## src/rtl/de_port_arbiter.sv

```systemverilog
// de_port_arbiter: round-robin sharing of the drawing-engine write port among
// four clients. The winner's address, byte enables and data are registered
// onto de_*, the downstream handshake is run, and a one-cycle c_ack goes back
// to the winner. A watchdog aborts a transfer that never sees de_ack.

// Per-client lane: request masking and the registered completion pulse.
module de_port_arbiter_lane (
  input  logic clk,
  input  logic rst_n,
  input  logic req_i,
  input  logic en_i,
  input  logic sel_i,
  input  logic fin_i,
  output logic elig_o,
  output logic ack_o
);

  logic ack_q, ack_d;

  assign elig_o = req_i & en_i;
  assign ack_d  = fin_i & sel_i;
  assign ack_o  = ack_q;

  // Completion pulse: set on the finishing edge, cleared on the next one.
  always_ff @(posedge clk or negedge rst_n) begin
    if (!rst_n) ack_q <= 1'b0;
    else        ack_q <= ack_d;
  end

endmodule

module de_port_arbiter #(
  parameter int ADDR_W  = 18,
  parameter int DATA_W  = 32,
  parameter int NB_W    = 4,
  parameter int TIMEOUT = 1023
) (
  input  logic                clk,
  input  logic                rst_n,
  input  logic [3:0]          c_req,
  input  logic [4*ADDR_W-1:0] c_addr,
  input  logic [4*NB_W-1:0]   c_nbyte,
  input  logic [4*DATA_W-1:0] c_wdata,
  input  logic [3:0]          client_en,
  output logic [3:0]          c_ack,
  output logic                c_err,
  output logic                busy,
  output logic [1:0]          grant,
  output logic                de_req,
  input  logic                de_ack,
  output logic [ADDR_W-1:0]   de_addr,
  output logic [NB_W-1:0]     de_nbyte,
  output logic [DATA_W-1:0]   de_w_data
);

  localparam int NCLI = 4;
  // Watchdog disabled when TIMEOUT is 0; the counter never exceeds TIMEOUT-1.
  localparam bit          WD_EN   = (TIMEOUT != 0);
  localparam logic [15:0] TO_LAST = 16'(TIMEOUT - 1);

  typedef enum logic [1:0] {IDLE, ISSUE, DONE} state_e;

  // Flat client buses viewed as per-client packed arrays (same bit layout).
  logic [NCLI-1:0][ADDR_W-1:0] addr_v;
  logic [NCLI-1:0][NB_W-1:0]   nb_v;
  logic [NCLI-1:0][DATA_W-1:0] wd_v;

  assign addr_v = c_addr;
  assign nb_v   = c_nbyte;
  assign wd_v   = c_wdata;

  state_e              state_q, state_d;
  logic [1:0]          last_q, last_d;
  logic [1:0]          grant_q, grant_d;
  logic                de_req_q, de_req_d;
  logic                c_err_q, c_err_d;
  logic [15:0]         cnt_q, cnt_d;
  logic [ADDR_W-1:0]   addr_q, addr_d;
  logic [NB_W-1:0]     nb_q, nb_d;
  logic [DATA_W-1:0]   wd_q, wd_d;

  logic [NCLI-1:0]     elig;
  logic [NCLI-1:0]     sel_oh;
  logic                fin;
  logic                win_vld;
  logic [1:0]          win_idx;

  assign sel_oh = NCLI'(1) << grant_q;

  de_port_arbiter_lane u_lane [NCLI-1:0] (
    .clk    (clk),
    .rst_n  (rst_n),
    .req_i  (c_req),
    .en_i   (client_en),
    .sel_i  (sel_oh),
    .fin_i  ({NCLI{fin}}),
    .elig_o (elig),
    .ack_o  (c_ack)
  );

  // Rotating priority: scan from the far end towards last+1 so the nearest
  // eligible client after the previous owner is the one left selected.
  always_comb begin
    logic [1:0] idx;
    idx     = '0;
    win_vld = 1'b0;
    win_idx = last_q;
    for (int k = NCLI; k >= 1; k--) begin
      idx = last_q + 2'(k);
      if (elig[idx]) begin
        win_vld = 1'b1;
        win_idx = idx;
      end
    end
  end

  // Next-state and datapath control for IDLE -> ISSUE -> DONE.
  always_comb begin
    state_d  = state_q;
    last_d   = last_q;
    grant_d  = grant_q;
    de_req_d = de_req_q;
    c_err_d  = 1'b0;
    cnt_d    = cnt_q;
    addr_d   = addr_q;
    nb_d     = nb_q;
    wd_d     = wd_q;
    fin      = 1'b0;
    unique case (state_q)
      IDLE: begin
        if (win_vld) begin
          state_d  = ISSUE;
          grant_d  = win_idx;
          last_d   = win_idx;
          addr_d   = addr_v[win_idx];
          nb_d     = nb_v[win_idx];
          wd_d     = wd_v[win_idx];
          de_req_d = 1'b1;
          cnt_d    = '0;
        end
      end
      ISSUE: begin
        // de_ack takes precedence over a simultaneous timeout.
        if (de_ack) begin
          fin      = 1'b1;
          de_req_d = 1'b0;
          state_d  = DONE;
        end else if (WD_EN && cnt_q == TO_LAST) begin
          fin      = 1'b1;
          c_err_d  = 1'b1;
          de_req_d = 1'b0;
          state_d  = DONE;
        end else begin
          cnt_d = cnt_q + 16'd1;
        end
      end
      DONE: begin
        // Gap cycle lets downstream drop de_ack before the next de_req.
        state_d = IDLE;
      end
      default: state_d = IDLE;
    endcase
  end

  // State registers; reset puts client 0 at the head of the rotation.
  always_ff @(posedge clk or negedge rst_n) begin
    if (!rst_n) begin
      state_q  <= IDLE;
      last_q   <= 2'd3;
      grant_q  <= 2'd0;
      de_req_q <= 1'b0;
      c_err_q  <= 1'b0;
      cnt_q    <= '0;
      addr_q   <= '0;
      nb_q     <= '0;
      wd_q     <= '0;
    end else begin
      state_q  <= state_d;
      last_q   <= last_d;
      grant_q  <= grant_d;
      de_req_q <= de_req_d;
      c_err_q  <= c_err_d;
      cnt_q    <= cnt_d;
      addr_q   <= addr_d;
      nb_q     <= nb_d;
      wd_q     <= wd_d;
    end
  end

  assign busy      = (state_q != IDLE);
  assign grant     = grant_q;
  assign de_req    = de_req_q;
  assign c_err     = c_err_q;
  assign de_addr   = addr_q;
  assign de_nbyte  = nb_q;
  assign de_w_data = wd_q;

endmodule

```

## config.mk

```make
export PLATFORM = ihp-sg13g2
export DESIGN_NAME = de_port_arbiter
export DESIGN_NICKNAME = d
export VERILOG_FILES = /design/src/rtl/de_port_arbiter.sv
export SDC_FILE = /design/constraint.sdc
export NUM_CORES = 1
export LEC_CHECK = 0
export ABC_AREA = 1
export BUFFER_PORTS_ARGS = -buffer_cell sg13g2_buf_2
export CORE_ASPECT_RATIO = 0.75
export CORE_MARGIN = 24
export CORE_UTILIZATION = 45
export DETAILED_ROUTE_END_ITERATION = 6
export GPL_ROUTABILITY_DRIVEN = 0
export GPL_TIMING_DRIVEN = 0
export PLACE_DENSITY_LB_ADDON = 0.2
export REMOVE_ABC_BUFFERS = 1
export SLEW_MARGIN = 20
export SYNTH_ARGS = -nofsm -noshare
export SYNTH_HDL_FRONTEND = slang
export SYNTH_HIERARCHICAL = 1
export SYNTH_SLANG_ARGS = --single-unit
```

## constraint.sdc

```tcl
create_clock -name clk -period 1.2 [get_ports clk]
set_input_delay 0.12 -clock clk [delete_from_list [all_inputs] [get_ports clk]]
set_output_delay 0.12 -clock clk [all_outputs]
set_load 0.05 [all_outputs]
```

==> impl_results.md <==
- RSZ-0062 raised after global routing: true
- IO buf count: 289
- Row cnt: 34
- Final setup vio count: 80
- Final #Nets: 1453
- Wirelength, routed: 38100 um
- CP arrival: 1.87 ns
- Root buffer cell: buf_8
- Share of layout cells above drive strength 1: 40.4%
- Register clock-pin slew on the reported worst setup and hold paths: 0.03 ns
- Worst VDD drop: 0.0308 V
- Synthesized area per cell: 13.3 sq um
- Initial antenna violation count: 0
- F_max: 0.591 GHz
- GRT Total Usage: 11.5%
- Depth of the CTS H-tree: 4
- Syn Inst Count: 804
- First-pass GRT wire length: 52900 um
- Clock sinks: 82
- Core Box Area: between 20000 and 25000 sq um
- Slowest stage cell, crit path: dfrbpq_2
- TritonCTS clock tree: done
- Pre-Repair DR Iteration Count: 5
- Outcome: finished, violations left
- Clock Skews: 0.00636 ns
- Reg2reg setup slack: -0.49 ns
- Max incr delay on CP: roughly 0.20 ns
- Vert. Die Dim: 182 um
- Final Util: 72.7%
- Post-route setup slack: -0.493 ns
- Max-Cap Viols: 0
- Synthesized cell area: approximately 11000 sq um
- Number of diodes: 0
- Routed len/inst: 30.8 um
- Failing checks: fanout limit, setup timing
- Power density cells: 1390 nW/um^2
- Highest metal used: Metal5
- Synth top area share: 37.5%
- DR iter-0 viols: between 500 and 600
- Leading area contributor after synthesis: dfrbpq_1
- Commonest non-fill, non-tap cell in the layout: buf_2
- Hold buffer count at CTS: 0
- Starting Density: 46.9%
- Crit path time final: 1.69 ns
- Critical path peak fanout: 8
- Crit path launch type: flip-flop
- Die area: 41000 sq um
- Vias in the first global route: 7151
- Routed Antenna Nets: 0
- Leak: 557 nW
- Slew at the pin closest to its max-slew limit: 0.258 ns
- CP Cell Sequence: buf_8, xor2_1, nand2_2, nand2_2, nand2_2, nand3_1, buf_8, buf_16, nand2_2, buf_8, buf_16, buf_16, buf_16, nand2b_1, nand3_1, nand3_1
- Syn-to-layout area delta: 55.2%
- Largest cells by area after synthesis: dfrbpq_1 38%, nand3_1 19%, nand2b_1 8.6%, nand3b_1 6.5%, nand2_1 6.0%
- Residual DRC count: 0
- CTS Buf Count: 17
- Worst Setup Path Type: flip-flop to flip-flop
- Synth cell types: 29
- Design Power: around 23 mW
- Die X: between 200 and 250 um
- Synth Register Bits: 82
- Tap cells: 0
- Largest net degree at the start of global routing: 17
- Via count: approximately 7100
- Vias/cell: 5.74
- Metal3 wire len: ~17000 um
- Boundary pin count: 290
- Latest clock arrival within the worst-skew pair: 0.29 ns
- Type of the worst min-delay path: input port to flip-flop
- Metal4 wire len: 1680 um
- Hold Fails Final Rpt: 0
- Commonest non-fill, non-tap cells in the layout: 318 x buf_2, 228 x nand3_1, 102 x nand2b_1, 94 x inv_1, 77 x dfrbpq_1
- Wire length on Metal2: 18900 um
- Slew Limit Fails: 0
- Data required, critical path: 1.37 ns
- Final Cycle Share: 141%
- Worst Setup End Kind: flip-flop
- Post-DP HPWL: 28400 um
- Clock Path Buffers: 2
- Slew margin rel.: 89.7%
- GR Overflow Total: 0
- Share of the yosys chip area belonging to registers: between 30 and 40%
- Max-fanout violation count: 1
- Yosys warnings: 7
Yosys cell counts, drive strengths merged:
cell type,count
nand3,228
nand2b,112
nand2,110
inv,94
dfrbpq,82
buf,57
nand3b,55
nor2,24
o21ai,11
a21oi,8
nor3,5
nor2b,4
a21o,3
nand4,3
xnor2,3
a221oi,2
a22oi,1
nor4,1
xor2,1
kinds of logic after synthesis:
group,Yosys count,share of synthesized area (%)
buffers and inverters,151,12.5
AO/OA/AOI/OAI,25,2.34
AND/OR/NAND/NOR,542,47.1
XOR/XNOR,4,0.543
flip-flops,82,37.5
layout make-up:
cell class              instances  area [sq um]
clock buffers                  17           749
clock inverters                14          76.2
fillers                      1047          6220
inverters                      94           566
multi-input cells             571          5490
flip-flops and latches         82          4030
repair buffers                460          5700
per-layer routing:
layer / up-vias / GRT usage, %
Metal5: - / 0
Metal4: 6 / 0.244
Metal3: 270 / 19.1
Metal2: 3274 / 27.3
Metal1: 3556 / -
registers in the layout (all words and copies together) (netlist names):
name / flops
cnt_q: 16
state_q: 2
grant: 2
c_err: 1
u_lane/ack_o: 4
de_w_data: 32
de_addr: 18
de_req: 1
de_nbyte: 4
last_q: 2
worst max-delay path: cells and delay by family (launching register included):
family / cells / cell delay, ns
flops: 1 / 0.20
xor+xnor: 1 / 0.18
buf+inv: 7 / 0.61
simple gates: 8 / 0.58
report_power, final:
part / switching (mW) / internal, mW
combinational: 7.21 / 7.12
clock: 0.957 / 2.03
sequential: 0.385 / 5.39
metrics by stage:
stage	setup WS [ns]	std cells	TNS, ns	hold WS (ns)	area, sq um
floorplan	-3.38	747	-199.84	0.217	9900
global placement	-6.02	1036	-380.33	0.277	12500
detailed placement	-1.23	1146	-72.87	0.288	13300
CTS	-0.370	1209	-21.99	0.0228	15800
global route	-0.613	1238	-36.48	0.0291	16600
finish	-0.493	1238	-28.46	0.0466	16600
path summary, 6_finish.rpt:
kind	startpoint	cells past startpoint	endpoint
worst max-delay path	last_q[0]	16	de_w_data[29]
worst min-delay path	de_ack	3	c_err
worst max register to register	last_q[0]	16	de_w_data[29]
worst min register to register	de_req	2	de_req
max in group asynchronous	rst_n	4	de_w_data[24]
min in group asynchronous	rst_n	2	de_w_data[6]
what timing repair did:
action / 4_1_cts / 5_1_grt
setup endpoints to repair: 80 / 80
setup buffers: 35 / 39
pin swaps: 26 / 49
gates resized for setup: 203 / 81
No activity file was read; power rests on OpenSTA's default activity.
